**config.mk**
```make
export PLATFORM = ihp-sg13g2
export DESIGN_NAME = aes_mix_columns_seq
export DESIGN_NICKNAME = d
export VERILOG_FILES = /design/src/rtl/aes_pkg.sv /design/src/rtl/aes_mix_single_column.sv /design/src/rtl/aes_mix_columns_seq.sv
export SDC_FILE = /design/constraint.sdc
export NUM_CORES = 1
export LEC_CHECK = 0
export ABC_AREA = 0
export ABC_CLOCK_PERIOD_IN_PS = 3750
export BUFFER_PORTS_ARGS = -buffer_cell sg13g2_buf_1
export CORE_ASPECT_RATIO = 1.25
export CORE_MARGIN = 20
export CORE_UTILIZATION = 45
export CTS_BUF_LIST = sg13g2_buf_4
export DETAILED_ROUTE_END_ITERATION = 12
export GPL_ROUTABILITY_DRIVEN = 0
export PLACE_DENSITY = 0.68
export SLEW_MARGIN = 20
export SYNTH_ARGS = -nofsm -noshare
export SYNTH_HDL_FRONTEND = slang
export SYNTH_HIERARCHICAL = 1
export SYNTH_SLANG_ARGS = --single-unit
```
**constraint.sdc**
```tcl
create_clock -name clk_i -period 3.75 [get_ports clk_i]
set_input_delay 0.375 -clock clk_i [delete_from_list [all_inputs] [get_ports clk_i]]
set_output_delay 0.375 -clock clk_i [all_outputs]
set_load 0.005 [all_outputs]
```
**src/rtl/aes_pkg.sv**
```systemverilog
// Shared AES types and GF(2^8) helpers for the sequential MixColumns unit.
package aes_pkg;

  typedef enum logic [1:0] {
    CIPH_FWD = 2'b01,
    CIPH_INV = 2'b10
  } ciph_op_e;

  typedef enum logic [1:0] {
    IDLE = 2'd0,
    BUSY = 2'd1,
    DONE = 2'd2
  } mix_cols_seq_state_e;

  typedef logic [3:0][3:0][7:0] aes_state_t;  // [row][col]
  typedef logic [3:0][7:0]      aes_col_t;    // [row]

  // xtime: multiply by x modulo x^8+x^4+x^3+x+1
  function automatic logic [7:0] aes_mul2(input logic [7:0] a);
    return {a[6:0], 1'b0} ^ (a[7] ? 8'h1b : 8'h00);
  endfunction

  function automatic logic [7:0] aes_mul4(input logic [7:0] a);
    return aes_mul2(aes_mul2(a));
  endfunction

endpackage

```
**src/rtl/aes_mix_single_column.sv**
```systemverilog
// One-column MixColumns / InvMixColumns, purely combinational.
module aes_mix_single_column
  import aes_pkg::*;
(
  input  ciph_op_e op_i,
  input  aes_col_t data_i,
  output aes_col_t data_o
);

  logic     inv;
  logic [7:0] u, v;
  aes_col_t pre;

  assign inv = (op_i == CIPH_INV);
  assign u   = aes_mul4(data_i[0] ^ data_i[2]);
  assign v   = aes_mul4(data_i[1] ^ data_i[3]);

  // InvMixColumns = MixColumns applied after a cheap {5,0,4,0} pre-mix,
  // so both directions share the forward xtime network.
  for (genvar i = 0; i < 4; i++) begin : g_row
    assign pre[i]    = data_i[i] ^ (inv ? ((i % 2 == 0) ? u : v) : 8'h00);
    assign data_o[i] = aes_mul2(pre[i] ^ pre[(i+1)%4]) ^ pre[(i+1)%4]
                     ^ pre[(i+2)%4] ^ pre[(i+3)%4];
  end

endmodule

```
**src/rtl/aes_mix_columns_seq.sv**
```systemverilog
// Iterative MixColumns/InvMixColumns over the full state, ColsPerCycle columns per clock.
module aes_mix_columns_seq
  import aes_pkg::*;
#(
  parameter int ColsPerCycle = 1
) (
  input  logic                  clk_i,
  input  logic                  rst_i,
  input  logic                  clear_i,
  input  logic                  in_valid_i,
  output logic                  in_ready_o,
  input  ciph_op_e              op_i,
  input  logic [3:0][3:0][7:0]  state_i,
  output logic                  out_valid_o,
  input  logic                  out_ready_i,
  output logic [3:0][3:0][7:0]  state_o,
  output logic                  err_o,
  output logic                  busy_o
);

  if (!(ColsPerCycle == 1 || ColsPerCycle == 2 || ColsPerCycle == 4)) begin : g_bad_cfg
    $error("aes_mix_columns_seq: ColsPerCycle must be 1, 2 or 4");
  end

  localparam int         NumIter = 4 / ColsPerCycle;
  localparam logic [1:0] LastCol = 2'((NumIter - 1) * ColsPerCycle);

  mix_cols_seq_state_e fsm_q, fsm_d;
  aes_state_t          st_q, st_d;
  logic [1:0]          col_q, col_d;
  ciph_op_e            op_q, op_d;
  logic                err_q, err_d;
  logic                vld_q, vld_d;
  logic                accept;

  aes_col_t [ColsPerCycle-1:0]   col_in, col_out;
  logic [ColsPerCycle-1:0][1:0]  col_idx;

  for (genvar g = 0; g < ColsPerCycle; g++) begin : g_col
    assign col_idx[g] = col_q + 2'(g);
    for (genvar r = 0; r < 4; r++) begin : g_sel
      assign col_in[g][r] = st_q[r][col_idx[g]];
    end
    aes_mix_single_column u_col (
      .op_i   (op_q),
      .data_i (col_in[g]),
      .data_o (col_out[g])
    );
  end

  assign in_ready_o = !clear_i && (fsm_q == IDLE || (fsm_q == DONE && out_ready_i));
  assign accept     = in_valid_i && in_ready_o;

  always_comb begin
    fsm_d = fsm_q;
    st_d  = st_q;
    col_d = col_q;
    op_d  = op_q;
    err_d = err_q;
    vld_d = vld_q;
    if (clear_i) begin
      fsm_d = IDLE;
      st_d  = '0;
      col_d = '0;
      op_d  = ciph_op_e'(2'b00);
      err_d = 1'b0;
      vld_d = 1'b0;
    end else if (accept) begin
      fsm_d = BUSY;
      col_d = '0;
      op_d  = op_i;
      vld_d = 1'b0;
      if (op_i == CIPH_FWD || op_i == CIPH_INV) begin
        st_d  = state_i;
        err_d = 1'b0;
      end else begin
        st_d  = '0;
        err_d = 1'b1;
      end
    end else begin
      case (fsm_q)
        BUSY: begin
          // An illegal op spends a single cycle here with no column work.
          if (err_q) begin
            fsm_d = DONE;
            vld_d = 1'b1;
          end else begin
            for (int g = 0; g < ColsPerCycle; g++) begin
              for (int r = 0; r < 4; r++) begin
                st_d[r][col_idx[g]] = col_out[g][r];
              end
            end
            col_d = col_q + 2'(ColsPerCycle);
            if (col_q == LastCol) begin
              fsm_d = DONE;
              vld_d = 1'b1;
            end
          end
        end
        DONE: begin
          if (out_ready_i) begin
            fsm_d = IDLE;
            vld_d = 1'b0;
          end
        end
        default: ;
      endcase
    end
  end

  always_ff @(posedge clk_i or posedge rst_i) begin
    if (rst_i) begin
      fsm_q <= IDLE;
      st_q  <= '0;
      col_q <= '0;
      op_q  <= ciph_op_e'(2'b00);
      err_q <= 1'b0;
      vld_q <= 1'b0;
    end else begin
      fsm_q <= fsm_d;
      st_q  <= st_d;
      col_q <= col_d;
      op_q  <= op_d;
      err_q <= err_d;
      vld_q <= vld_d;
    end
  end

  assign state_o     = st_q;
  assign err_o       = err_q;
  assign out_valid_o = vld_q;
  assign busy_o      = (fsm_q != IDLE);

endmodule

```
# After elaboration in Yosys (flattened, before gate mapping)
# Cells that the tools add are included.
[word_totals] mem_count=0 register_bits=136 wordCells=127 mem_bits_ro=0 latch_bits=0 mem_bits_rw=0
[classes] bitwise=30 eq_ne=9 reduce_logical=14 magnitude_cmp=2 addsub=1 n_mul=0 n_shift=0 n_mux=50 div_mod_pow=0
[ops] op="two-way mux 128 bit" n=5
[ops] op="bitwise XOR 8 bit" n=30
[ops] op="bitwise mux 32 bit" n=4
[ops] op="binary-select mux 8 bit (select 2 bit)" n=4
[ops] op="two-way mux 8 bit" n=7
[ops] op="two-way mux 5 bit" n=8
[ops] op="two-way mux 2 bit" n=11
[ops] op="demux 8 bit (select 2 bit)" n=1
[ops] op="== test 2 bit (second input constant)" n=4
[ops] op="two-way mux 1 bit" n=8
[ops] op="inequality test 5 bit (second input constant)" n=1
[ops] op="== test 2 x 1 -> 1 bit (second input constant)" n=2
[ops] op="logical AND 1 bit" n=4
[ops] op="inequality test 4 bit (second input constant)" n=1
[ops] op="one-hot mux 2 bit (2 select lines)" n=1
[ops] op="nonzero test 2 bit" n=2
[ops] op="nonzero test 4 bit" n=1
[ops] op="< comparator 2 x 3 -> 1 bit (second input constant)" n=1
[ops] op="inequality test 3 x 2 -> 1 bit (second input constant)" n=1
[ops] op="AND reduction 3 bit" n=1
[ops] op="nonzero test 3 bit" n=1
[ops] op="adder 2 x 1 -> 2 bit (second input constant)" n=1
[ops] op="greater-or-equal comparator 2 x 1 -> 1 bit (second input constant)" n=1
[ops] op="logical NOT 2 bit" n=1
[ops] op="4 further kinds" n=5

# Logic depth before layout (Yosys ltp)
# Gate-level depths: netlist (run 1).
[depth] ltp_word=20 mapped_depth=13

# Hierarchy
# The synthesis (run 1) kept the hierarchy.
[by_module_without_submodules] mod="aes_mix_columns_seq" area_per_inst_um2=13632.2 cells_each=792 n_inst=1
[by_module_without_submodules] mod="aes_mix_single_column" area_per_inst_um2=2872.1 cells_each=212 n_inst=1

# Worst setup path after synthesis (run 1)
# Ideal clock, no wire load.
[synth_path] path_type="flip-flop to flip-flop" startpoint="register col_q[0]" endpoint="register st_q, in the netlist state_o[100]" n_path_buf=2 t_arrival_ns=2.227 required_time_ns=3.623 period_less_slack_ns=2.354 path_stages_with_launch=13 slack_ns=1.396 path_cell_list="dfrbpq_1 -> buf_8 -> buf_2 -> mux4_1 -> xnor2_1 -> xnor2_1 -> mux2_2 -> xnor2_1 -> xnor2_1 -> xnor2_1 -> xnor2_1 -> o21ai_1 -> a22oi_1"
[synth_lines] item="start: declaration" line_no="aes_mix_columns_seq.sv:30" source="logic [1:0] col_q, col_d;"
[synth_lines] item="start signal: assignment" line_no="aes_mix_columns_seq.sv:122" source="col_q <= col_d;"
[synth_lines] item="end signal: assignment" line_no="aes_mix_columns_seq.sv:121" source="st_q <= st_d;"
[synth_lines] item="end: declaration" line_no="aes_mix_columns_seq.sv:29" source="aes_state_t st_q, st_d;"

==> impl_metrics.csv, run 1 <==
group,metric,value,unit
sta,slew_headroom,78.5,%
floorplan,die_w,211,µm
layout,finish.net_count,1497,
sta,finalHoldViolations,0,
synthesis,synth_seq_cells,135,
detailed_routing,dr.first_iter.drc_count,616,
grt,grt_max_degree,17,
power,switching_power,2.36,mW
synthesis,yosysSeqAreaShare,40.1,%
synthesis,synthSimpleGateAreaFrac,9.42,%
min_path,min_path_type,"in2reg",
layout,post-route-util,53.1,%
detailed_routing,detail-route-antenna-nets,0,
sta,period_minus_slack,3.04,ns
detailed_routing,drt_first_pass_iters,5,
floorplan,die_h,254,µm
grt,antenna_found_initial,0,
synthesis,syn_avg_cell_area,16.4,µm²
grt,grt_overflow,0,
floorplan,core_area,0.0355,mm²
synthesis,synthXorXnorAreaFrac,15.2,%
floorplan,ios,267,
power,p_clk_share,14.5,%
cts,cts_root_buf,"buf_4",
cts,clock-sinks,135,
grt,first_global_vias,8895,
cts,hold_buffers,0,
worst_setup_path,worstSetupPathType,"reg2reg",
grt,grtUsageTotal,11.6,%
sta,layout_setup_ws,0.713,ns
power,power_leakage,1120,nW
sta,max_freq,0.329,GHz
power,switching_share,38.8,%
sta,hold_ws,0.135,ns
outcome,violations,"max-fanout violations",
sta,drv_fanout,1,
outcome,outcome,"finished with violations",
worst_setup_path,critical_path_arrival,3.30,ns
worst_setup_path,endpoint_kind,"flip-flop",
synthesis,yosysTopAreaCell,"dfrbpq_1",
synthesis,synth_compound_area_share,16.0,%
synthesis,synthMuxAreaShare,7.95,%
synthesis,synth_nets,1139,
grt,grt_pass1_wl,69000,µm
sta,maxSlewViolCount,0,
synthesis,syn_area,0.0165,mm²
power,p_int,3.73,mW
sta,finalClockSkew,0.0142,ns
detailed_routing,wl,47300,µm
synthesis,synthCells,1004,
floorplan,n_tap_cell,0,
sta,tightest_slew,0.539,ns
cts,clockBufferDepth,3,
cts,htreeDepth,5,
layout,drive_above_1_share,5.78,%
worst_setup_path,crit_fanout,8,
synthesis,synth_area_leaders,"dfrbpq_1 40%, xnor2_1 13%, a22oi_1 8.5%",
detailed_routing,route.detailed.drc,0,
detailed_routing,wire_per_inst,34.6,µm
synthesis,synth_comb_area_leader,"compound AO/OA/AOI/OAI gates",
power,power_frac_comb,46.8,%
placement,dp_slack,0.799,ns
detailed_routing,num_vias,8780,
cts,clkLatencyLatePin,0.41,ns
power,max-vdd-ir-drop,12.7,mV
sta,period_share,81.0,%
synthesis,synth_top_area_share,40.1,%
synthesis,yosys.cell_types.count,31,
synthesis,synth_warnings,4,
floorplan,start_util,46.5,%
floorplan,num_rows,55,
sta,setup-tns-final,0,ns
detailed_routing,vias_per_cell,6.42,
worst_setup_path,critical_path_required,4.01,ns
layout,diodes,0,
power,pwr_density_cell,323,mW/mm²
worst_setup_path,critPathLaunchType,"flip-flop",
cts,cts_repair_resize_count,0,
layout,syn2layout_area_growth,14.3,%
floorplan,die_area,0.0537,mm²
placement,port_buffers,266,
placement,place_hpwl,39000,µm
cts,cts_tree,"built",
sta,rsz0062_at_grt,"false",
sta,finalSetupViolCount,0,
flow_run,drv_cap,0,
power,p_seq_share,38.7,%
cts,cts_setup_buffers,0,
cts,clk_pin_slew,0.04,ns
cts,tritoncts.num_buffers,49,
sequential cells by signal (all words and copies together), names as in the netlist:
signal	flops
fsm_q	1
op_q	2
state_o	128
out_valid_o	1
col_q	2
err_o	1
cell type report:
type / count / area (µm²)
fillers: 2071 / 16700
multi-input cells: 665 / 8030
flip-flops and latches: 135 / 6610
repair buffers: 381 / 2770
clock buffers: 49 / 711
inverters: 130 / 708
clock inverters: 7 / 38.1
logic make-up after synthesis:
kind of cell,after synthesis
DFF,135
xor gates and xnor gates,173
and+or+nand+nor,190
AOI/OAI and AO/OA,265
buffers and inverters,204
muxes,37
worst paths after layout:
path	slack, ns	cells after the start	to	from
min reg2reg	0.31	2	state_o[39]	state_o[39]
max in group asynchronous	2.44	6	state_o[29]	rst_i
min in group asynchronous	0.46	3	state_o[87]	rst_i
max reg2reg	0.71	12	state_o[108]	col_q[1]
min	0.14	3	state_o[37]	state_i[37]
max	0.71	12	state_o[108]	col_q[1]
power by group through the flow:
stage          Combinational (mW)  Sequential, mW  Clock, mW
2_1_floorplan                2.01            2.34          0
3_3_place_gp                 2.78            2.38          0
3_5_place_dp                 2.80            2.38          0
4_1_cts                      2.82            2.36      0.878
5_1_grt                      3.07            2.38      0.953
6_report                     2.85            2.36      0.883
metal layers:
layer | vias to the layer above | GRT usage [%] | wire [µm] | part of all wire (%)
Metal1 | 4244 | - | - | -
Metal3 | 364 | 18.1 | 21000 | 44
Metal2 | 4170 | 29.2 | 23800 | 50
Metal5 | - | 0 | 4 | 0.0085
Metal4 | 2 | 0.286 | 2500 | 5.3
worst max-delay path: stages, from the launching register on:
cell,delay [ns]
dfrbpq_1,0.34
buf_2,0.25
buf_1,0.20
mux4_1,0.20
xnor2_1,0.35
xnor2_1,0.27
mux2_2,0.25
xnor2_1,0.24
xnor2_1,0.17
xnor2_1,0.17
xnor2_1,0.27
o21ai_1,0.12
a22oi_1,0.09
cell usage after synthesis:
cell type and instances:
nor2b_2 1, and4_1 1, nor2_2 1, nand4_1 1, nand2_2 21, nand2b_1 5
a22oi_1 130, nand3b_1 3, nand2_1 114, and2_1 9, or2_1 1, nand3_1 3
mux2_1 4, nor2b_1 7, dfrbpq_1 135, mux2_2 1, a21oi_1 3, buf_2 17
o21ai_1 130, a221oi_1 2, nor4_2 1, buf_4 29, xnor2_1 147, buf_16 1
buf_1 6, or2_2 1, buf_8 21, xor2_1 26, mux4_1 32, nor2_1 21
inv_1 130
placed cells by master, fill, tap and decap left out:
master / netlist / routed
mux2_1: 4 / 4
inv_1: 130 / 137
o21ai_1: 130 / 130
nand4_1: 1 / 1
mux2_2: 1 / 1
nor2_1: 21 / 21
and2_1: 9 / 9
a21oi_1: 3 / 3
or2_1: 1 / 1
nand2b_1: 5 / 5
buf_2: 17 / 4
mux4_1: 32 / 32
xnor2_1: 147 / 147
buf_4: 29 / 49
buf_1: 6 / 377
or2_2: 1 / 1
nor2b_1: 7 / 7
nor4_2: 1 / 1
a221oi_1: 2 / 2
nand2_2: 21 / 21
nand2_1: 114 / 114
a22oi_1: 130 / 130
xor2_1: 26 / 26
nor2_2: 1 / 1
nor2b_2: 1 / 1
nand3_1: 3 / 3
nand3b_1: 3 / 3
dfrbpq_1: 135 / 135
and4_1: 1 / 1
stage by stage:
stage	instance area (µm²)	total power, mW	std cells
2_1_floorplan	16500	4.36	1004
3_3_place_gp	18100	5.16	1311
3_5_place_dp	18100	5.18	1311
4_1_cts	18900	6.06	1367
5_1_grt	18900	6.40	1367
6_report	18900	6.09	1367
Power figures use the tool's default switching activity.
==> run 2: changes to the inputs <==
--- a/config.mk
+++ b/config.mk
@@ -6,7 +6,7 @@
 export NUM_CORES = 1
 export LEC_CHECK = 0
 export ABC_AREA = 0
-export ABC_CLOCK_PERIOD_IN_PS = 3750
+export ABC_CLOCK_PERIOD_IN_PS = 3100
 export BUFFER_PORTS_ARGS = -buffer_cell sg13g2_buf_1
 export CORE_ASPECT_RATIO = 1.25
 export CORE_MARGIN = 20
==> constraint.sdc (replaced) <==
create_clock -name clk_i -period 3.1 [get_ports clk_i]
set_input_delay 0.31 -clock clk_i [delete_from_list [all_inputs] [get_ports clk_i]]
set_output_delay 0.31 -clock clk_i [all_outputs]
set_load 0.005 [all_outputs]
==> run 2 against run 1 <==
- the run still ends with max-fanout violations unresolved
- core utilization up 0.27 points
- register-to-register slack lost 0.56 ns
- wire length is essentially flat
- flip-flop and latch count unchanged
- non-clock buffer count grew 9
- count of clock-buffer cells in the layout unchanged
- clock power up 21%
- largest cell class unchanged
==> impl_metrics.csv, run 2 (synthesis results as in run 1) <==
group,metric,value,unit
cts,clockBufferDepth,3,
worst_setup_path,endpoint_kind,"flip-flop",
layout,final_common_cell,"buf_1",
worst_setup_path,r2r-end,"state_o[36]",
layout,multi_input_area,0.00803,mm²
min_path,hold_path.startpoint,"state_i[71]",
layout,seqCellArea,0.00661,mm²
detailed_routing,detail-route-antenna-nets,0,
cts,clk_pin_slew,0.05,ns
cts,cts_tree,"built",
floorplan,core_area,0.0355,mm²
placement,placed_cell_area,0.0182,mm²
sta,finalClockSkew,0.0158,ns
worst_setup_path,crit_path_max_incr_delay,0.38,ns
detailed_routing,wire_per_inst,34.4,µm
worst_setup_path,cp_slowest_cell,"xnor2_1",
cts,tritoncts.num_buffers,49,
cts,cts_root_buf,"buf_4",
placement,dp_slack,0.196,ns
power,max-vdd-ir-drop,14.4,mV
layout,syn2layout_area_growth,14.9,%
flow_run,drv_cap,0,
grt,grt_overflow,0,
worst_setup_path,critical_path_arrival,3.20,ns
layout,drive_above_1_share,6.40,%
grt,grt.metal2_usage,28.4,%
min_path,min_path_type,"in2reg",
sta,layout_setup_ws,0.156,ns
outcome,outcome,"finished with violations",
floorplan,num_rows,55,
detailed_routing,num_vias,8742,
cts,hold_buffers,0,
worst_setup_path,timing.rr.start,"col_q[0]",
worst_setup_path,rr_worst_depth,11,
power,pwr_density_cell,389,mW/mm²
cts,clock-sinks,135,
layout,post-route-util,53.4,%
sta,maxSlewViolCount,0,
detailed_routing,vias_per_cell,6.35,
min_path,holdPathEnd,"state_o[71]",
grt,first_global_vias,8915,
grt,grtUsagemetal3,18.2,%
cts,clkLatencyLatePin,0.41,ns
grt,grt_pass1_wl,69000,µm
placement,place_hpwl,38600,µm
detailed_routing,drt_first_pass_iters,4,
layout,diodes,0,
worst_setup_path,worstSetupPathType,"reg2reg",
outcome,violations,"max-fanout violations",
worst_setup_path,r2r_slack,0.16,ns
floorplan,die_h,254,µm
layout,finish.net_count,1506,
worst_setup_path,crit_top_cell,"xnor2_1",
floorplan,start_util,46.5,%
grt,grt_use_metal4,0.768,%
worst_setup_path,crit_fanout,8,
sta,tightest_slew,0.504,ns
detailed_routing,dr.first_iter.drc_count,586,
layout,largest_reg_flops,128,
layout,final_cell_area,0.0190,mm²
power,power_leakage,1120,nW
cts,htreeDepth,5,
detailed_routing,wl,47300,µm
sta,max_freq,0.340,GHz
grt,grt_max_degree,17,
sta,drv_fanout,1,
detailed_routing,route.detailed.drc,0,
sta,finalSetupViolCount,0,
floorplan,ios,267,
worst_setup_path,critPathLaunchType,"flip-flop",
grt,antenna_found_initial,0,
grt,top_usage_layer,"Metal2",
layout,fillers,2063,
sta,finalHoldViolations,0,
floorplan,die_area,0.0537,mm²
sta,hold_ws,0.0661,ns
sta,period_minus_slack,2.94,ns
cts,cts_repair_resize_count,0,
min_path,hold_depth,3,
sta,slew_headroom,79.9,%
grt,grtUsageTotal,11.6,%
worst_setup_path,critical_path_required,3.36,ns
placement,port_buffers,266,
worst_setup_path,path_delay_family,"XOR/XNOR gates",
sta,period_share,95.0,%
worst_setup_path,crit_chain,"buf_2 > buf_2 > mux4_1 > xnor2_1 > nor2_1 > xnor2_1 > xnor2_1 > xnor2_1 > xnor2_1 > o21ai_1 > a22oi_1",
floorplan,n_tap_cell,0,
worst_setup_path,cp_num_buf_inv,2,
layout,final_cell_mix,"377 x buf_1, 147 x xnor2_1, 137 x inv_1, 135 x dfrbpq_1",
floorplan,die_w,211,µm
run 2: cell count changes in the layout (fill, tap and decap cells not counted), sizes merged:
cell,change
buf,+9
run 2: per-layer routing:
| layer | vias to the layer above | wire length (µm) | part of all wire, % |
|---|---|---|---|
| Metal1 | 4269 | - | - |
| Metal2 | 4163 | 23900 | 50 |
| Metal3 | 308 | 21000 | 44 |
| Metal4 | 2 | 2430 | 5.1 |
| Metal5 | - | 27 | 0.057 |
run 2: area by class of cell:
type | count | area share [%]
multi-input cells | 665 | 42.3
clock buffers | 49 | 3.75
clock inverters | 7 | 0.201
flip-flops and latches | 135 | 34.9
inverters | 130 | 3.73
repair buffers | 390 | 15.1
run 2: how the worst max path moves through the flow:
stage	startpoint	end	slack (ns)	cells after the start
2_1_floorplan	rst_i	col_q[0]	0.28	1
3_3_place_gp	col_q[0]	state_o[17]	0.25	12
3_5_place_dp	col_q[0]	state_o[17]	0.20	12
4_1_cts	col_q[0]	state_o[17]	0.18	12
5_1_grt	col_q[0]	state_o[59]	-0.02	11
6_report	col_q[0]	state_o[36]	0.16	11
run 2: worst reg2reg max path, stage delays in order (launching register included):
cell      delay (ns)
dfrbpq_1        0.30
buf_2           0.22
buf_2           0.23
mux4_1          0.32
xnor2_1         0.21
nor2_1          0.19
xnor2_1         0.26
xnor2_1         0.38
xnor2_1         0.18
xnor2_1         0.26
o21ai_1         0.13
a22oi_1         0.10
run 2: where the power goes:
group / internal (mW) / switching, mW
combinational: 1.27 / 2.19
clock: 0.583 / 0.487
sequential: 2.69 / 0.157
total: 4.54 / 2.83
run 2: timing repair:
item / in CTS / in global routing
endpoints found under the hold margin: 0 / 0
endpoints found under the setup margin: 0 / 5
setup buffers: 0 / 7
run 2: through the flow:
| step | setup TNS, ns | std cells | total power [mW] |
|---|---|---|---|
| 2_1_floorplan | 0 | 1004 | 5.27 |
| 3_3_place_gp | 0 | 1313 | 6.21 |
| 3_5_place_dp | 0 | 1313 | 6.23 |
| 4_1_cts | 0 | 1369 | 7.30 |
| 5_1_grt | -0.0475 | 1376 | 7.76 |
| 6_report | 0 | 1376 | 7.37 |
==> run 3: changes to the inputs <==
--- a/config.mk
+++ b/config.mk
@@ -15,7 +15,8 @@
 export DETAILED_ROUTE_END_ITERATION = 12
 export GPL_ROUTABILITY_DRIVEN = 0
 export PLACE_DENSITY = 0.68
-export SLEW_MARGIN = 20
+export REMOVE_ABC_BUFFERS = 1
+export SLEW_MARGIN = 40
 export SYNTH_ARGS = -nofsm -noshare
 export SYNTH_HDL_FRONTEND = slang
 export SYNTH_HIERARCHICAL = 1
==> run 3 against run 2 <==
- the run still ends with max-fanout violations unresolved
- via count shrank 2.0%
- register-to-register slack gained 0.16 ns
- non-clock buffer count shrank 6
- critical path type unchanged
- largest power group unchanged
==> impl_metrics.csv, run 3 (synthesis results as in run 1) <==
group,metric,value,unit
outcome,outcome,"finished with violations",
outcome,violations,"max-fanout violations",
grt,grt_max_degree,17,
min_path,min_path_type,"in2reg",
sta,finalHoldViolations,0,
sta,tightest_slew,0.458,ns
cts,clock-sinks,135,
cts,cts_setup_buffers,0,
sta,finalClockSkew,0.0105,ns
power,power_leakage,1110,nW
detailed_routing,wire_per_inst,33.0,µm
detailed_routing,wl,45300,µm
cts,clk_pin_slew,0.04,ns
placement,place_hpwl,37100,µm
cts,cts_root_buf,"buf_4",
cts,clockBufferDepth,3,
floorplan,ios,267,
cts,cts_repair_resize_count,0,
sta,slew_headroom,81.7,%
worst_setup_path,critical_path_arrival,3.05,ns
worst_setup_path,critical_path_required,3.37,ns
floorplan,start_util,46.5,%
sta,period_minus_slack,2.78,ns
grt,first_global_vias,8882,
layout,syn2layout_area_growth,14.6,%
worst_setup_path,crit_chain,"buf_2 > mux4_1 > xnor2_1 > nor2_1 > xnor2_1 > xnor2_1 > xnor2_1 > xnor2_1 > xnor2_1 > o21ai_1 > a22oi_1",
placement,port_buffers,266,
min_path,hold_depth,3,
cts,cts_tree,"built",
worst_setup_path,r2r-end,"state_o[25]",
detailed_routing,vias_per_cell,6.25,
sta,finalSetupViolCount,0,
sta,rsz0062_at_grt,"false",
detailed_routing,num_vias,8564,
cts,clkLatencyLatePin,0.40,ns
power,power.total,7.22,mW
layout,final_cell_mix,"377 x buf_1, 147 x xnor2_1, 137 x inv_1, 135 x dfrbpq_1",
sta,maxSlewViolCount,0,
grt,grt_pass1_wl,67400,µm
detailed_routing,wl_metal4,1860,µm
cts,tritoncts.num_buffers,49,
layout,drive_above_1_share,5.99,%
detailed_routing,route.detailed.drc,0,
min_path,hold_path.startpoint,"state_i[10]",
worst_setup_path,endpoint_kind,"flip-flop",
floorplan,num_rows,55,
cts,hold_buffers,0,
worst_setup_path,crit_fanout,8,
layout,final_common_cell,"buf_1",
grt,antenna_found_initial,0,
worst_setup_path,critPathLaunchType,"flip-flop",
placement,placed_cell_area,0.0182,mm²
sta,setup-tns-final,0,ns
sta,period_share,89.7,%
cts,htreeDepth,5,
worst_setup_path,r2r_slack,0.32,ns
floorplan,die_w,211,µm
detailed_routing,wl_metal2,23100,µm
detailed_routing,dr.first_iter.drc_count,582,
power,max-vdd-ir-drop,9.06,mV
detailed_routing,wl_metal3,20200,µm
min_path,holdPathEnd,"state_o[10]",
floorplan,n_tap_cell,0,
detailed_routing,drt_first_pass_iters,6,
layout,diodes,0,
worst_setup_path,crit_top_cell,"xnor2_1",
sta,drv_fanout,1,
grt,grt_overflow,0,
worst_setup_path,cp_num_buf_inv,1,
layout,post-route-util,53.2,%
layout,instances_no_fill,1370,
grt,grtUsageTotal,11.2,%
worst_setup_path,rr_worst_depth,11,
detailed_routing,detail-route-antenna-nets,0,
worst_setup_path,path_delay_family,"XOR/XNOR gates",
layout,finish.net_count,1500,
worst_setup_path,timing.rr.start,"col_q[0]",
floorplan,die_area,0.0537,mm²
floorplan,die_h,254,µm
worst_setup_path,worstSetupPathType,"reg2reg",
worst_setup_path,crit_path_max_incr_delay,0.40,ns
power,pwr_density_cell,382,mW/mm²
sta,max_freq,0.360,GHz
floorplan,core_area,0.0355,mm²
layout,largest_reg_flops,128,
layout,final_cell_area,0.0189,mm²
flow_run,drv_cap,0,
worst_setup_path,cp_slowest_cell,"xnor2_1",
placement,dp_cells,1314,
-- run 3: cell types whose count changed in the layout (fill, tap and decap cells not counted) --
cell	previous run	this run
buf_2	12	6
-- run 3: per-stage QoR --
step	hold WS [ns]	setup slack (ns)
5_1_grt	0.0274	0.0560
3_5_place_dp	0.299	0.322
6_report	0.0767	0.319
4_1_cts	0.0558	0.313
2_1_floorplan	0.280	-0.876
3_3_place_gp	0.294	0.373
-- run 3: how the worst max path moves through the flow --
stage                startpoint            to  slack, ns  cells past startpoint
global placement       col_q[0]    state_o[5]       0.37                     12
CTS                    col_q[0]   state_o[25]       0.31                     11
global route           col_q[0]   state_o[25]       0.06                     10
finish                 col_q[0]   state_o[25]       0.32                     11
floorplan           out_ready_i  state_o[100]      -0.88                      4
detailed placement     col_q[0]   state_o[25]       0.32                     11
-- run 3: worst register-to-register path: stages (launching register included) --
cell and delay (ns):
dfrbpq_1 0.37, buf_2 0.29, mux4_1 0.31, xnor2_1 0.16, nor2_1 0.14, xnor2_1 0.21, xnor2_1 0.41, xnor2_1 0.19
xnor2_1 0.12, xnor2_1 0.23, o21ai_1 0.13, a22oi_1 0.09
-- run 3: metal layers --
layer	global-route usage [%]	part of all wire (%)
Metal4	0.352	4.1
Metal5	0	0.040
Metal2	28.0	51
Metal3	17.6	45
-- run 3: final cells by class --
class	count	area (µm²)
fill	2085	16600
multi-input combinational	665	8030
sequential	135	6610
timing repair buffer	384	2810
clock buffer	49	711
inverter	130	708
clock inverter	7	38.1
-- run 3: power by group --
group	internal (mW)	total (mW)	switching, mW
registers	2.69	2.85	0.155
logic	1.25	3.32	2.07
clock network	0.583	1.06	0.476
